**config.mk**
```make
export PLATFORM = asap7
export DESIGN_NAME = crc_ahb_engine_flat
export DESIGN_NICKNAME = d
export VERILOG_FILES = /design/src/rtl/crc_ahb_engine_if.sv /design/src/rtl/crc_ahb_engine.sv /design/src/flat_wrapper.sv
export SDC_FILE = /design/constraint.sdc
export NUM_CORES = 1
export LEC_CHECK = 0
export BUFFER_PORTS_ARGS = -buffer_cell BUFx2_ASAP7_75t_R
export CAP_MARGIN = 20
export CORE_MARGIN = 2
export CORE_UTILIZATION = 35
export CORNER = TC
export DETAILED_ROUTE_END_ITERATION = 16
export PLACE_DENSITY = 0.69
export SYNTH_ARGS = -nofsm -noshare
export SYNTH_HDL_FRONTEND = slang
export SYNTH_SLANG_ARGS = --single-unit
export TNS_END_PERCENT = 50
```
**constraint.sdc**
```tcl
# times in ps, capacitances in fF
create_clock -name HCLK -period 310 [get_ports HCLK]
set_input_delay 62 -clock HCLK [delete_from_list [all_inputs] [get_ports HCLK]]
set_output_delay 62 -clock HCLK [all_outputs]
set_load 0.5 [all_outputs]
```
**src/rtl/crc_ahb_engine_if.sv**
```systemverilog
// AHB-Lite single-transfer bus between the CRC engine (master) and memory (slave).
// Latency: none, wires only.
// Backpressure: HREADY from the slave stalls the master's current phase.
//
// Signals:
//   HADDR  - word address, driven by master
//   HTRANS - IDLE (2'b00) or NONSEQ (2'b10), driven by master
//   HWRITE - write strobe for the address phase, driven by master
//   HWDATA - write data for the data phase, driven by master
//   HRDATA - read data for the data phase, driven by slave
//   HREADY - transfer complete / wait, driven by slave
interface crc_ahb_engine_if #(
  parameter int DATA_WIDTH = 16,
  parameter int ADDR_WIDTH = 6
);
  logic [ADDR_WIDTH-1:0] HADDR;
  logic [1:0]            HTRANS;
  logic                  HWRITE;
  logic [DATA_WIDTH-1:0] HWDATA;
  logic [DATA_WIDTH-1:0] HRDATA;
  logic                  HREADY;

  modport master (
    output HADDR, HTRANS, HWRITE, HWDATA,
    input  HRDATA, HREADY
  );

  modport slave (
    input  HADDR, HTRANS, HWRITE, HWDATA,
    output HRDATA, HREADY
  );
endinterface

```
**src/rtl/crc_ahb_engine.sv**
```systemverilog
// CRC engine: on a regs_ready rising edge reads dlen+1 words over AHB-Lite, folds them into a CRC, writes the result to cadr.
// Latency: with N = dlen+1 and no wait states, done pulses 2N+3 cycles after the trigger cycle.
// Backpressure: every HREADY-low cycle stalls the current phase by one cycle with bus outputs held stable.
//
// Ports:
//   HCLK, HRESETn          - clock, asynchronous active-low reset
//   regs_ready             - level from the request synchroniser; rising edge in IDLE starts a job
//   dadr, cadr, dlen       - first data address, result address, word count minus one (captured at trigger)
//   ahb (master modport)   - AHB-Lite master bus
//   busy                   - high from the first read address phase through DONE
//   done                   - one-cycle completion pulse
//   crc_out                - final CRC of the last job, held until the next job completes
//
// Optional build macro CRC_FINAL_XOR_EN: when defined, the written and reported CRC is
// inverted (XOR all-ones); otherwise the raw CRC register is used.
module crc_ahb_engine #(
  parameter int                    DATA_WIDTH = 16,
  parameter int                    ADDR_WIDTH = 6,
  parameter logic [DATA_WIDTH-1:0] CRC_POLY   = 16'h1021,
  parameter logic [DATA_WIDTH-1:0] CRC_INIT   = 16'hFFFF
) (
  input  logic                  HCLK,
  input  logic                  HRESETn,
  input  logic                  regs_ready,
  input  logic [ADDR_WIDTH-1:0] dadr,
  input  logic [ADDR_WIDTH-1:0] cadr,
  input  logic [1:0]            dlen,
  crc_ahb_engine_if.master      ahb,
  output logic                  busy,
  output logic                  done,
  output logic [DATA_WIDTH-1:0] crc_out
);

  localparam logic [1:0] HTRANS_IDLE   = 2'b00;
  localparam logic [1:0] HTRANS_NONSEQ = 2'b10;

  localparam logic [ADDR_WIDTH-1:0] PTR_ONE = {{(ADDR_WIDTH-1){1'b0}}, 1'b1};

`ifdef CRC_FINAL_XOR_EN
  localparam logic [DATA_WIDTH-1:0] FINAL_XOR = {DATA_WIDTH{1'b1}};
`else
  localparam logic [DATA_WIDTH-1:0] FINAL_XOR = {DATA_WIDTH{1'b0}};
`endif

  typedef enum logic [2:0] {
    IDLE,
    RD_ADDR,
    RD_DATA,
    WR_ADDR,
    WR_DATA,
    DONE
  } state_t;

  state_t                state_q, state_d;
  logic                  rdy_q;
  logic [ADDR_WIDTH-1:0] ptr_q, ptr_d;
  logic [ADDR_WIDTH-1:0] cadr_q, cadr_d;
  logic [1:0]            dlen_q, dlen_d;
  logic [1:0]            cnt_q, cnt_d;
  logic [DATA_WIDTH-1:0] crc_q, crc_d;
  logic [DATA_WIDTH-1:0] crc_out_q, crc_out_d;

  logic [ADDR_WIDTH-1:0] haddr;
  logic [1:0]            htrans;
  logic                  hwrite;
  logic [DATA_WIDTH-1:0] hwdata;

  logic                  trig;
  logic [DATA_WIDTH-1:0] crc_final;

  // Bit-serial MSB-first CRC over one whole word, unrolled into a single cycle.
  function automatic logic [DATA_WIDTH-1:0] crc_next(
    input logic [DATA_WIDTH-1:0] c,
    input logic [DATA_WIDTH-1:0] d
  );
    logic [DATA_WIDTH-1:0] r;
    logic                  fb;
    r = c;
    for (int i = DATA_WIDTH - 1; i >= 0; i--) begin
      fb = r[DATA_WIDTH-1] ^ d[i];
      r  = {r[DATA_WIDTH-2:0], 1'b0} ^ ({DATA_WIDTH{fb}} & CRC_POLY);
    end
    return r;
  endfunction

  // The edge register tracks regs_ready in every state, so an edge seen while
  // busy is consumed there and a level still high on return to IDLE is ignored.
  assign trig      = regs_ready & ~rdy_q;
  assign crc_final = crc_q ^ FINAL_XOR;

  always_ff @(posedge HCLK or negedge HRESETn) begin
    if (!HRESETn) begin
      state_q   <= IDLE;
      rdy_q     <= 1'b0;
      ptr_q     <= '0;
      cadr_q    <= '0;
      dlen_q    <= '0;
      cnt_q     <= '0;
      crc_q     <= '0;
      crc_out_q <= '0;
    end else begin
      state_q   <= state_d;
      rdy_q     <= regs_ready;
      ptr_q     <= ptr_d;
      cadr_q    <= cadr_d;
      dlen_q    <= dlen_d;
      cnt_q     <= cnt_d;
      crc_q     <= crc_d;
      crc_out_q <= crc_out_d;
    end
  end

  // Bus outputs depend only on registered state; HREADY/HRDATA steer next state only.
  always_comb begin
    state_d   = state_q;
    ptr_d     = ptr_q;
    cadr_d    = cadr_q;
    dlen_d    = dlen_q;
    cnt_d     = cnt_q;
    crc_d     = crc_q;
    crc_out_d = crc_out_q;
    haddr     = '0;
    htrans    = HTRANS_IDLE;
    hwrite    = 1'b0;
    hwdata    = '0;

    case (state_q)
      IDLE: begin
        if (trig) begin
          state_d = RD_ADDR;
          ptr_d   = dadr;
          cadr_d  = cadr;
          dlen_d  = dlen;
          crc_d   = CRC_INIT;
          cnt_d   = '0;
        end
      end

      RD_ADDR: begin
        htrans = HTRANS_NONSEQ;
        haddr  = ptr_q;
        if (ahb.HREADY) state_d = RD_DATA;
      end

      RD_DATA: begin
        // Address held at ptr so the bus stays stable across wait states.
        haddr = ptr_q;
        if (ahb.HREADY) begin
          crc_d   = crc_next(crc_q, ahb.HRDATA);
          ptr_d   = ptr_q + PTR_ONE;
          cnt_d   = cnt_q + 2'd1;
          state_d = (cnt_q == dlen_q) ? WR_ADDR : RD_ADDR;
        end
      end

      WR_ADDR: begin
        htrans = HTRANS_NONSEQ;
        hwrite = 1'b1;
        haddr  = cadr_q;
        hwdata = crc_final;
        if (ahb.HREADY) state_d = WR_DATA;
      end

      WR_DATA: begin
        haddr  = cadr_q;
        hwdata = crc_final;
        if (ahb.HREADY) begin
          state_d   = DONE;
          crc_out_d = crc_final;
        end
      end

      DONE: begin
        state_d = IDLE;
      end

      default: begin
        state_d = IDLE;
      end
    endcase
  end

  assign ahb.HADDR  = haddr;
  assign ahb.HTRANS = htrans;
  assign ahb.HWRITE = hwrite;
  assign ahb.HWDATA = hwdata;

  assign busy    = (state_q != IDLE);
  assign done    = (state_q == DONE);
  assign crc_out = crc_out_q;

endmodule

```
**src/flat_wrapper.sv**
```systemverilog
// flat-port wrapper written by rule: the top's interface ports become plain ports
module crc_ahb_engine_flat 
#(
  parameter int                    DATA_WIDTH = 16,
  parameter int                    ADDR_WIDTH = 6,
  parameter logic [DATA_WIDTH-1:0] CRC_POLY   = 16'h1021,
  parameter logic [DATA_WIDTH-1:0] CRC_INIT   = 16'hFFFF
)
  (HCLK, HRESETn, regs_ready, dadr, cadr, dlen, busy, done, crc_out, ahb_HADDR, ahb_HTRANS, ahb_HWRITE, ahb_HWDATA, ahb_HRDATA, ahb_HREADY);
  crc_ahb_engine_if #(.DATA_WIDTH(DATA_WIDTH), .ADDR_WIDTH(ADDR_WIDTH)) ahb_i ();
  input  logic HCLK;
  input  logic HRESETn;
  input  logic regs_ready;
  input  logic [ADDR_WIDTH-1:0] dadr;
  input  logic [ADDR_WIDTH-1:0] cadr;
  input  logic [1:0] dlen;
  output logic busy;
  output logic done;
  output logic [DATA_WIDTH-1:0] crc_out;
  output wire logic [$bits(ahb_i.HADDR)-1:0] ahb_HADDR;
  output wire logic [$bits(ahb_i.HTRANS)-1:0] ahb_HTRANS;
  output wire logic [$bits(ahb_i.HWRITE)-1:0] ahb_HWRITE;
  output wire logic [$bits(ahb_i.HWDATA)-1:0] ahb_HWDATA;
  input wire logic [$bits(ahb_i.HRDATA)-1:0] ahb_HRDATA;
  input wire logic [$bits(ahb_i.HREADY)-1:0] ahb_HREADY;
  assign ahb_HADDR = ahb_i.HADDR;
  assign ahb_HTRANS = ahb_i.HTRANS;
  assign ahb_HWRITE = ahb_i.HWRITE;
  assign ahb_HWDATA = ahb_i.HWDATA;
  assign ahb_i.HRDATA = ahb_HRDATA;
  assign ahb_i.HREADY = ahb_HREADY;
  crc_ahb_engine #(.DATA_WIDTH(DATA_WIDTH), .ADDR_WIDTH(ADDR_WIDTH), .CRC_POLY(CRC_POLY), .CRC_INIT(CRC_INIT)) u_core (.HCLK(HCLK), .HRESETn(HRESETn), .regs_ready(regs_ready), .dadr(dadr), .cadr(cadr), .dlen(dlen), .ahb(ahb_i), .busy(busy), .done(done), .crc_out(crc_out));
endmodule
```
# Yosys cells after proc, flatten, opt, wreduce, memory -nomap -nowiden

Index checks and enable logic that the tools add are counted.
Widths: inputs -> output; s select.

Register bits after elaboration: 52
Latch bits: 0
Memory bits (writable): 0
ROM bits: 0
Bits of input ports: 34
Logic and storage cells: 85
Memories kept: 0

Add/subtract/negate cells: 2
$mul: 0
Div/mod/pow operators: 0
$lt $le $gt $ge: 0
Equal/unequal tests: 11
Shifts and indexed selects: 0
Multiplexer cells: 20
Bitwise logic cells: 34
Reduce and logical (&&, ||, !) cells: 10

Operators by type and width:

| cell                | count |
|---|---|
| $xor 16x13->16      | 16 |
| $mux 16             | 3 |
| $pmux 16 s2         | 1 |
| $pmux 6 s2          | 2 |
| $xor 1x1->1         | 16 |
| $mux 3              | 5 |
| $pmux 3 s5          | 1 |
| $mux 6              | 2 |
| $mux 2              | 4 |
| $ne 2x2->1 const B  | 4 |
| $add 6x1->6 const B | 1 |
| $eq 3x2->1 const B  | 2 |
| $eq 3x3->1 const B  | 2 |
| $reduce_or 2->1     | 3 |
| $reduce_and 5->1    | 1 |
| $pmux 2 s2          | 1 |
| $reduce_and 2->1    | 2 |
| $eq 3x1->1 const B  | 1 |
| $logic_not 3->1     | 1 |
| $reduce_and 3->1    | 1 |
| $reduce_bool 3->1   | 1 |
| $add 2x1->2 const B | 1 |
| $eq 2x2->1          | 1 |
| $ne 2x1->1 const B  | 1 |
| 4 further kinds     | 4 |

# Depth between registers and ports, before layout

Gate-level depths: netlist of run 1.

Depth in word-level cells: 34
Mapped depth: 7
Depth with buffers taken out: 7

# Least setup slack after synthesis of run 1

Ideal clock, no wire load.

Path type: reg-to-reg
From: reg u_core.crc_q[12], in the netlist u_core.crc_final[12]
To: reg u_core.crc_q[12], in the netlist u_core.crc_final[12]
Setup time: 27.0 ps
Arrival time: 279.3 ps
Setup slack: 3.7 ps
Cell stages (with the launch flop): 8
Period minus slack after synthesis: 306.3 ps
Cell sequence: DFFASRHQNx1 -> XOR2x1 -> XNOR2x1 -> XNOR2x1 -> XNOR2x1 -> XNOR2x1 -> AND3x1 -> AOI21x1

Word-level cells in the longest chain between the ends: 22

RTL lines:

| item                          | RTL line              | RTL |
|---|---|---|
| start, declared               | crc_ahb_engine.sv:60  | `logic [DATA_WIDTH-1:0] crc_q, crc_d;` |
| start signal, assigned        | crc_ahb_engine.sv:108 | `crc_q <= crc_d;` |
| $xor 16x13->16 * (3 in a row) | crc_ahb_engine.sv:81  | `r = {r[DATA_WIDTH-2:0], 1'b0} ^ ({DATA_WIDTH{fb}} & CRC_POLY);` |
| $xor 1x1->1 *                 | crc_ahb_engine.sv:80  | `fb = r[DATA_WIDTH-1] ^ d[i];` |
| $xor 16x13->16 * (4 in a row) | crc_ahb_engine.sv:81  |  |
| $xor 1x1->1                   | crc_ahb_engine.sv:80  |  |
| $xor 16x13->16 * (4 in a row) | crc_ahb_engine.sv:81  |  |
| $xor 1x1->1                   | crc_ahb_engine.sv:80  |  |
| $xor 16x13->16 * (4 in a row) | crc_ahb_engine.sv:81  |  |
| $xor 1x1->1                   | crc_ahb_engine.sv:80  |  |
| $xor 16x13->16 *              | crc_ahb_engine.sv:81  |  |
| $mux 16 *                     | crc_ahb_engine.sv:148 | `if (ahb.HREADY) begin` |
| $pmux 16 s2 *                 | crc_ahb_engine.sv:127 | `case (state_q)` |

Every way passes the cells marked *; elsewhere a longest branch is shown, timed or not. The select of a mux whose other input is x is not followed.
A chain may end at the register's enable or synchronous reset.

# Worst setup path in the final report of run 1

From: reg u_core.state_q[2]
To: out ahb_HWDATA[9]

Word-level cells in the longest chain between the ends: 3
Elaborated cells on any way between the ends: 4

RTL lines:

| item                                     | RTL line              | RTL |
|---|---|---|
| start, declared                          | crc_ahb_engine.sv:54  | `state_t state_q, state_d;` |
| start signal, assigned                   | crc_ahb_engine.sv:102 | `state_q <= state_d;` |
| $eq 3x2->1 or $eq 3x3->1 (tied branches) | crc_ahb_engine.sv:127 |  |
| $reduce_or 2->1 (no source line) *       | n/a                   |  |
| $mux 16 *                                | crc_ahb_engine.sv:127 |  |
| end, declared                            | flat_wrapper.sv:23    | `output wire logic [$bits(ahb_i.HWDATA)-1:0] ahb_HWDATA;` |

Every way passes the cells marked *; elsewhere a longest branch is shown, timed or not.

==> metrics, run 1 <==
status=finished, violations left; failing checks=setup timing; Antenna diodes=0; crit path kind=flip-flop to output port; Worst EP arrival=271 ps; Gate power share=69.6%; DR WL/cell=1.998 µm; top_reg_cell synth=DFFASRHQNx1; num ports=77; Slew @ Worst Pin=119.8 ps; Max Fclk=3001 MHz; power density over cell area=27630 nW/µm²; Final Core Density=48.17%; Clock Latency Late Sink=60 ps; largest net degree at the start of global routing=33; Bufs on Longest Clock Path=2; dpl hpwl=853.4 µm; nets=493; Final WS setup=-23.18 ps; period utilisation layout=107.5%; Cell Rows=41; GRT Overall Usage=5.529%; most common library cells after synthesis=DFFASRHQNx1, INVx1, OA21x2; Die X=15.45 µm; DR vias/cell=6.201; post-route ant nets=0; crit path launch type=flip-flop; vias in the first global route=3125; synth unique cells=25; RSZ-0062 raised after global routing=yes; CTS Buf Count=5; full die area=238.6 µm²; WP data required=248 ps; Clock Power Share=6.1%; Final Power=1.679 mW; yosys warns=1; most common cell in the netlist=DFFASRHQNx1; CTS tree=done; Final Hold Violating Endpoints=0; initial DRC count=73; total core area=126.1 µm²; Max Cap Viol=0; crit-path max FO=8; syn avg cell area=0.1534 µm²; Leak=45.62 nW; area leader, netlist=DFFASRHQNx1; via count=3355; sw frac=39.82%; switching pwr=0.6685 mW; Worst IR Drop VDD=0.009262 V; Fillers=673; GP Congestion=0.5898; post-synth top area share=42.98%; WL final=1081 µm; Starting Density=36.37%; Slew HR=62.55%; Slew Viols, Final=0; CTS Root Buffer Type=BUFx4; Period minus WS final=333.2 ps; worst hold path class=primary input to asynchronous set/reset pin; crit path from=u_core.state_q[2]; Synth Register Bits=52; Port Buffer Count=75; first-pass GRT wire length=1698 µm; final setup violation count=23; Initial DRT Pass Iterations=4; P&R area growth vs syn=32.45%; mapped cell area=45.87 µm²; total gr overflow=0; CTS Sinks=52; CTS clk-pin slew, worst paths=31 ps; Post-synth ARST share=100.0%; Mapped Cells=299; Seq pwr share=24.3%; main area contributors after synthesis=DFFASRHQNx1, XNOR2x2, OA21x2; clock skew=4.139 ps; H-tree depth=2; proportion of layout cells with a drive suffix above 1=43.79%; internal power=1.010 mW; Reg-to-Reg Start=u_core.state_q[2]; drc violations=0; Critical Path End Type=output port; Die H=15.45 µm; Seq/Total Area, Yosys=42.98%
## layout make-up
class	instances	area (µm²)	share of cell area [%]
Clock inverter	2	0.2041	0.3360
Multi-Input combinational cell	202	24.45	40.24
Tap cell	82	2.391	3.936
Timing Repair Buffer	117	9.914	16.32
Sequential cell	52	19.71	32.45
Clock buffer	5	0.5103	0.8399
Tie cell	53	2.318	3.816
Inverter	28	1.254	2.064
## final timing paths
check / to / slack [ps] / cells past startpoint
worst max-delay path: ahb_HWDATA[9] / -23 / 6
worst min-delay path: u_core.crc_final[4] / 12 / 1
worst max register to register: u_core.ptr_q[5] / 7 / 8
worst min register to register: u_core.cnt_q[1] / 63 / 1
max in group asynchronous: u_core.ptr_q[1] / 206 / 2
min in group HCLK: u_core.cadr_q[4] / 18 / 2
## through the flow
stage,instance area [µm²],setup slack (ps),setup TNS [ps],cells,hold slack (ps)
6_report,60.75,-23.18,-441.7,541,11.69
5_1_grt,60.75,-30.14,-608.8,541,11.55
4_1_cts,60.38,-23.63,-431.8,539,1.265
3_5_place_dp,57.87,3.682,0,525,65.48
3_3_place_gp,57.87,5.742,0,525,63.40
2_1_floorplan,48.10,3.683,0,350,40.84
## logic make-up (layout without fill, tap and decap cells)
logic type,count (synthesis),in the layout,synth area share [%]
compound gates,77,77,19.07
flops,52,52,42.98
simple gates,74,74,14.30
buf+inv,43,152,5.054
xor+xnor,51,51,18.40
other cells,2,53,0.1907
## cell usage in the layout, fill, tap and decap left out, types with 2 or more instances in the layout
cell type / n
BUFx2: 56
BUFx3: 52
DFFASRHQNx1: 52
TIEHIx1: 52
OA21x2: 28
INVx1: 26
XNOR2x2: 26
NAND2x1: 20
NOR2x1: 19
XNOR2x1: 16
AO21x1: 16
AND3x1: 13
AOI22x1: 12
OAI22x1: 8
BUFx6f: 8
XOR2x2: 7
NOR2x2: 7
AOI21x1: 7
OR3x1: 7
BUFx4: 5
OAI21x1: 4
AND2x2: 2
INVx2: 2
AND3x4: 2
XOR2x1: 2
## flip-flops by register name, summed over array words and instances, names as in the netlist
| signal | flops |
|---|---|
| u_core.state_q | 3 |
| u_core.cadr_q | 6 |
| u_core.crc_out | 16 |
| u_core.cnt_q | 2 |
| u_core.ptr_q | 6 |
| u_core.rdy_q | 1 |
| u_core.crc_final | 16 |
| u_core.dlen_q | 2 |
## power by group through the flow
stage | clock [mW] | sequential [mW] | combinational [mW]
final | 0.102 | 0.408 | 1.17
after CTS | 0.104 | 0.408 | 1.17
after detailed placement | 0 | 0.414 | 1.12
after global routing | 0.110 | 0.415 | 1.22
after global placement | 0 | 0.412 | 1.11
after floorplan | 0 | 0.426 | 0.829
## metal layers
| metal | vias up | GRT usage [%] | routed length [µm] | share of wire (%) |
|---|---|---|---|---|
| M7 | - | 0 | 0 | 0 |
| M6 | 0 | 0 | 0 | 0 |
| M5 | 0 | 2.938 | 81 | 7.5 |
| M4 | 68 | 1.724 | 100 | 9.3 |
| M3 | 220 | 10.71 | 515 | 48 |
| M2 | 1854 | 11.75 | 384 | 36 |
| M1 | 1213 | - | - | - |
## worst max-delay path, stage by stage, from the launching register on
cell and delay, ps:
DFFASRHQNx1 75, BUFx6f 26, AND3x4 29, NOR2x2 17, BUFx6f 28, NOR2x1 13, BUFx2 20
## repair_timing
| item | 4_1_cts | 5_1_grt |
|---|---|---|
| setup endpoints to repair | 22 | 25 |
| pin swaps | 10 | 6 |
| setup buffers | 6 | 1 |
| endpoints found under the hold margin | 0 | 1 |
| gates cloned | 1 | 0 |
| resized for setup | 39 | 5 |
| hold buffers | 0 | 1 |
Power figures use the tool's default switching activity.
==> run 2, diff against run 1 <==
SETUP_SLACK_MARGIN = 20.0   (was default)
==> run 2 against run 1 <==
Net effect:
- the run still ends with setup timing unresolved
- clock power rose by 16%
- first-iteration DRC count fell by 26%
- largest cell class unchanged
- sequential power barely moved
- via count rose by 0.21%
- largest power group unchanged
==> metrics, run 2 (same netlist as run 1, synthesis figures left out) <==
GRT Overall Usage=5.470% (was 5.529%); Port Buffer Count=75 (unchanged); CTS Sinks=52 (unchanged); P&R area growth vs syn=34.39% (was 32.45%); nets=494 (was 493); power density over cell area=27670 nW/µm² (was 27630 nW/µm²); Worst path max stage delay=74 ps (was 75 ps); Cell Rows=41 (unchanged); H-tree depth=2 (unchanged); sw frac=39.98% (was 39.82%); Initial DRT Pass Iterations=3 (was 4); Bufs on Longest Clock Path=2 (unchanged); internal power=1.024 mW (was 1.010 mW); Clock Latency Late Sink=62 ps (was 60 ps); clock skew=5.647 ps (was 4.139 ps); Final Hold Violating Endpoints=0 (unchanged); DR WL/cell=2.015 µm (was 1.998 µm); Fillers=645 (was 673); fin cells=543 (was 541); commonest non-fill, non-tap cell in the layout=BUFx3 (was BUFx2); most used cell, CP=BUFx6f (unchanged); WP data required=248 ps (about the same); full die area=238.6 µm² (unchanged); Post-Layout Inst Area=61.64 µm² (was 60.75 µm²); dpl hpwl=860.9 µm (was 853.4 µm); initial DRC count=54 (was 73); GP Congestion=0.5764 (was 0.5898); num ports=77 (unchanged); Final Core Density=48.87% (was 48.17%); Worst EP arrival=273 ps (was 271 ps); vias in the first global route=3137 (was 3125); Hold WS=11.74 ps (was 11.69 ps); Leak=47.34 nW (was 45.62 nW); Starting Density=36.37% (unchanged); Final WS setup=-24.77 ps (was -23.18 ps); Place WS=4.862 ps (was 3.682 ps); CTS Root Buffer Type=BUFx4 (unchanged); dpl cell area=57.78 µm² (was 57.87 µm²); setup TNS=-493.3 ps (was -441.7 ps); most frequent cells in the layout=BUFx3, BUFx2, DFFASRHQNx1, TIEHIx1, OA21x2 (was BUFx2, BUFx3, DFFASRHQNx1, TIEHIx1, OA21x2); Slew Viols, Final=0 (unchanged); status=finished, violations left (unchanged); Die H=15.45 µm (unchanged); depth of the most critical reg-to-reg path=7 (was 8); failing checks=setup timing (unchanged); first-pass GRT wire length=1683 µm (was 1698 µm); Critical Path End Type=output port (unchanged); CTS tree=done (unchanged); crit path kind=flip-flop to output port (unchanged); via count=3362 (was 3355); total gr overflow=0 (unchanged); Slew @ Worst Pin=123.6 ps (was 119.8 ps); CTS clk-pin slew, worst paths=33 ps (was 31 ps); Gate power share=69.2% (was 69.6%); Clock Power Share=6.9% (was 6.1%); proportion of layout cells with a drive suffix above 1=44.47% (was 43.79%); largest net degree at the start of global routing=33 (unchanged); switching pwr=0.6818 mW (was 0.6685 mW); Worst IR Drop VDD=0.01029 V (was 0.009262 V); crit path launch type=flip-flop (unchanged); WL final=1094 µm (was 1081 µm); final setup violation count=22 (was 23); drc violations=0 (unchanged); CTS Buf Count=5 (unchanged); critical path, cell by cell=BUFx6f -> AND3x4 -> NOR2x2 -> BUFx6f -> OAI22x1 -> BUFx3 (was BUFx6f -> AND3x4 -> NOR2x2 -> BUFx6f -> NOR2x1 -> BUFx2); Slew HR=61.38% (was 62.55%); Final Power=1.706 mW (was 1.679 mW); Max Fclk=2987 MHz (was 3001 MHz); Die X=15.45 µm (unchanged); worst hold path class=primary input to asynchronous set/reset pin (unchanged); crit-path max FO=5 (was 8); Reg-to-Reg Start=u_core.crc_final[15] (was u_core.state_q[2]); placed insts=524 (was 525); Period minus WS final=334.8 ps (was 333.2 ps); slowest CP cell=DFFASRHQNx1 (unchanged); Seq pwr share=23.9% (was 24.3%); FF-to-FF End=u_core.crc_final[12] (was u_core.ptr_q[5]); Max Cap Viol=0 (unchanged); Antenna diodes=0 (unchanged); RSZ-0062 raised after global routing=yes (unchanged); post-route ant nets=0 (unchanged); DR vias/cell=6.192 (was 6.201); period utilisation layout=108.0% (was 107.5%); total core area=126.1 µm² (unchanged); Reg2Reg Setup Slack=10 ps (was 7 ps)
[run 2: cell type report]
type                            count  area (µm²)  share of cell area [%]
Multi-Input combinational cell    202       24.52                   39.78
Sequential cell                    52       19.71                   31.98
Timing Repair Buffer              118       10.31                   16.72
Tap cell                           82       2.391                   3.879
Tie cell                           53       2.318                   3.761
Inverter                           28       1.268                   2.058
Clock buffer                        6      0.7144                   1.159
Clock inverter                      2      0.4082                  0.6623
[run 2: worst max-delay path by stage]
| stage | startpoint | end | slack, ps | cells past startpoint |
|---|---|---|---|---|
| CTS | u_core.state_q[1] | ahb_HADDR[5] | -23 | 6 |
| global placement | ahb_HRDATA[15] | u_core.crc_final[15] | 10 | 8 |
| global route | u_core.state_q[2] | ahb_HADDR[5] | -32 | 6 |
| detailed placement | ahb_HRDATA[15] | u_core.crc_final[12] | 5 | 8 |
| floorplan | u_core.crc_final[12] | u_core.crc_final[12] | 7 | 7 |
| finish | u_core.state_q[2] | ahb_HADDR[5] | -25 | 6 |
[run 2: timing repair]
| action | in CTS | in global routing |
|---|---|---|
| endpoints found under the setup margin | 24 | 36 |
| setup buffers | 6 | 2 |
| resized for setup | 49 | 9 |
| hold endpoints to repair | 0 | 1 |
| pin swaps | 12 | 10 |
| hold buffers | 0 | 1 |
| gates cloned | 2 | 0 |
[run 2: routing by layer]
layer | GRT usage, % | vias up | wire length (µm)
M1 | - | 1218 | -
M2 | 11.43 | 1882 | 394
M3 | 11.15 | 192 | 536
M4 | 1.480 | 68 | 89
M5 | 2.619 | 2 | 73
M6 | 0 | 0 | 0
M7 | 0 | - | 0
[run 2: worst max-delay path, delay by kind of cell (launching register included)]
kind | cells | cell delay (ps)
AO/OA/AOI/OAI | 1 | 13
AND/OR/NAND/NOR | 2 | 50
flip-flops | 1 | 74
buffers and inverters | 3 | 72
[run 2: power by group through the flow]
stage                     Sequential [mW]  Clock (mW)  Combinational, mW
after CTS                           0.408       0.120               1.17
after detailed placement            0.414           0               1.11
after global routing                0.415       0.124               1.23
final                               0.408       0.118               1.18
after global placement              0.412           0               1.10
after floorplan                     0.426           0              0.829
==> run 3, diff against run 2 <==
RECOVER_POWER = 25   (was default)
SETUP_SLACK_MARGIN = 5.0   (was 20.0)
==> run 3 against run 2 <==
Net effect:
- the flow still finishes with violations (setup timing)
- combinational power barely moved
- final cell count fell by 0.74%
- sequential share of layout area rose by 0.62 points
- via count fell by 1.7%
- sequential power barely moved
- register-to-register slack barely moved
- count of clock-buffer cells in the layout fell by 1
- first-iteration DRC count rose by 46%
- die area did not move
- worst setup slack improved by 0.17 ps
- critical endpoint is now ahb_HWDATA[6]
==> metrics, run 3 (same netlist as run 1, synthesis figures left out) <==
status=finished, violations left (unchanged); failing checks=setup timing (unchanged); most frequent cells in the layout=BUFx2, BUFx3, DFFASRHQNx1, TIEHIx1, OA21x2 (was BUFx3, BUFx2, DFFASRHQNx1, TIEHIx1, OA21x2); initial DRC count=79 (was 54); Bufs on Longest Clock Path=2 (unchanged); Place WS=0.09912 ps (was 4.862 ps); post-route ant nets=0 (unchanged); Period minus WS final=334.6 ps (was 334.8 ps); Final Hold Violating Endpoints=0 (unchanged); Critical Path End Type=output port (unchanged); Leak=45.48 nW (was 47.34 nW); Die X=15.45 µm (unchanged); cts hold-fix bufs=0 (unchanged); full die area=238.6 µm² (unchanged); P&R area growth vs syn=31.85% (was 34.39%); depth of the most critical reg-to-reg path=8 (was 7); slowest CP cell=DFFASRHQNx1 (unchanged); vias in the first global route=3033 (was 3137); critical path, cell by cell=BUFx6f -> AND3x4 -> NOR2x2 -> BUFx6f -> NOR2x1 -> BUFx3 (was BUFx6f -> AND3x4 -> NOR2x2 -> BUFx6f -> OAI22x1 -> BUFx3); via count=3304 (was 3362); crit path launch type=flip-flop (unchanged); Worst EP arrival=273 ps (about the same); CTS Buf Count=5 (unchanged); Worst IR Drop VDD=0.008876 V (was 0.01029 V); Fillers=678 (was 645); Hold WS=4.428 ps (was 11.74 ps); Starting Density=36.37% (unchanged); DR WL/cell=2.007 µm (was 2.015 µm); worst hold start=regs_ready; routed length on M4=84 µm (was 89 µm); clock skew=3.525 ps (was 5.647 ps); dpl hpwl=848.5 µm (was 860.9 µm); worst hold path class=primary input to flip-flop (was primary input to asynchronous set/reset pin); drc violations=0 (unchanged); final setup violation count=22 (unchanged); CTS tree=done (unchanged); GRT Overall Usage=5.448% (was 5.470%); nets=491 (was 494); Die H=15.45 µm (unchanged); Slew Viols, Final=0 (unchanged); GP Congestion=0.5546 (was 0.5764); Max Cap Viol=0 (unchanged); Cell Rows=41 (unchanged); period utilisation layout=107.9% (was 108.0%); WL M3=505 µm (was 536 µm); Final Power=1.661 mW (was 1.706 mW); CTS Sinks=52 (unchanged); commonest non-fill, non-tap cell in the layout=BUFx2 (was BUFx3); crit path from=u_core.state_q[2] (unchanged); Port Buffer Count=75 (unchanged); FF-to-FF End=u_core.ptr_q[5] (was u_core.crc_final[12]); total core area=126.1 µm² (unchanged); Crit path max-delay family=flip-flops (unchanged); M2 wire length=396 µm (was 394 µm); most used cell, CP=BUFx6f (unchanged); Reg-to-Reg Start=u_core.state_q[2] (was u_core.crc_final[15]); Final WS setup=-24.60 ps (was -24.77 ps); dpl cell area=57.78 µm² (unchanged); CTS clk-pin slew, worst paths=29 ps (was 33 ps); largest net degree at the start of global routing=33 (unchanged); num ports=77 (unchanged); H-tree depth=2 (unchanged); Reg2Reg Setup Slack=10 ps (about the same); WP data required=248 ps (about the same); total gr overflow=0 (unchanged); Slew HR=56.70% (was 61.38%); hold depth=1; Antenna diodes=0 (unchanged); crit path kind=flip-flop to output port (unchanged); Clock Latency Late Sink=59 ps (was 62 ps); WL final=1082 µm (was 1094 µm); Slew @ Worst Pin=138.6 ps (was 123.6 ps); CTS Root Buffer Type=BUFx4 (unchanged); DR vias/cell=6.130 (was 6.192); Post-Layout Inst Area=60.48 µm² (was 61.64 µm²); Worst path max stage delay=74 ps (about the same); Max Fclk=2989 MHz (was 2987 MHz); RSZ-0062 raised after global routing=yes (unchanged); WP buf/inv=3 (unchanged); first-pass GRT wire length=1665 µm (was 1683 µm); proportion of layout cells with a drive suffix above 1=43.33% (was 44.47%); crit-path max FO=8 (was 5); Initial DRT Pass Iterations=4 (was 3); power density over cell area=27470 nW/µm² (was 27670 nW/µm²); Worst Hold End=u_core.rdy_q
run 3: cell count changes in the layout (fill, tap and decap cells not counted), sizes merged:
cell     delta
INV         +1
BUF         -4
CKINVDC     -1
run 3: per-stage QoR:
| stage | utilization (%) | instances | TNS [ps] |
|---|---|---|---|
| after global routing | 47.95 | 539 | -602.6 |
| after CTS | 47.69 | 538 | -370.4 |
| after global placement | 45.81 | 524 | 0 |
| after floorplan | - | 350 | 0 |
| after detailed placement | 45.81 | 524 | 0 |
| final | 47.95 | 539 | -425.4 |
run 3: where the power goes:
group | switching [mW] | internal, mW
clock network | 0.0645 | 0.0323
logic | 0.526 | 0.631
registers | 0.0713 | 0.337
total | 0.662 | 1.00
run 3: timing repair:
action,4_1_cts,5_1_grt
hold endpoints to repair,0,0
resized for setup,38,11
setup buffers,6,1
pin swaps,7,5
cloned,1,0
setup endpoints to repair,22,28
run 3: area by class of cell:
type / instances / area [µm²] / share of cell area (%)
clock buffer: 5 / 0.5103 / 0.8438
clock inverter: 2 / 0.1458 / 0.2411
inverter: 28 / 1.268 / 2.097
multi-input combinational: 202 / 24.33 / 40.24
sequential: 52 / 19.71 / 32.59
tap: 82 / 2.391 / 3.954
tie: 53 / 2.318 / 3.833
timing repair buffer: 115 / 9.798 / 16.20
run 3: worst max-delay path by stage:
stage	endpoint	slack (ps)	cells past startpoint
global placement	u_core.crc_final[15]	4	8
global route	ahb_HWDATA[8]	-33	6
CTS	ahb_HWDATA[5]	-20	6
floorplan	u_core.crc_final[12]	6	7
detailed placement	u_core.crc_final[15]	0.1	8
finish	ahb_HWDATA[6]	-25	6
run 3: layer usage:
| layer | vias up | global-route usage, % | part of all wire [%] |
|---|---|---|---|
| M7 | - | 0 | 0 |
| M6 | 0 | 0 | 0 |
| M5 | 0 | 3.257 | 8.7 |
| M4 | 69 | 1.626 | 7.8 |
| M3 | 178 | 10.22 | 47 |
| M2 | 1848 | 11.73 | 37 |
| M1 | 1209 | - | - |
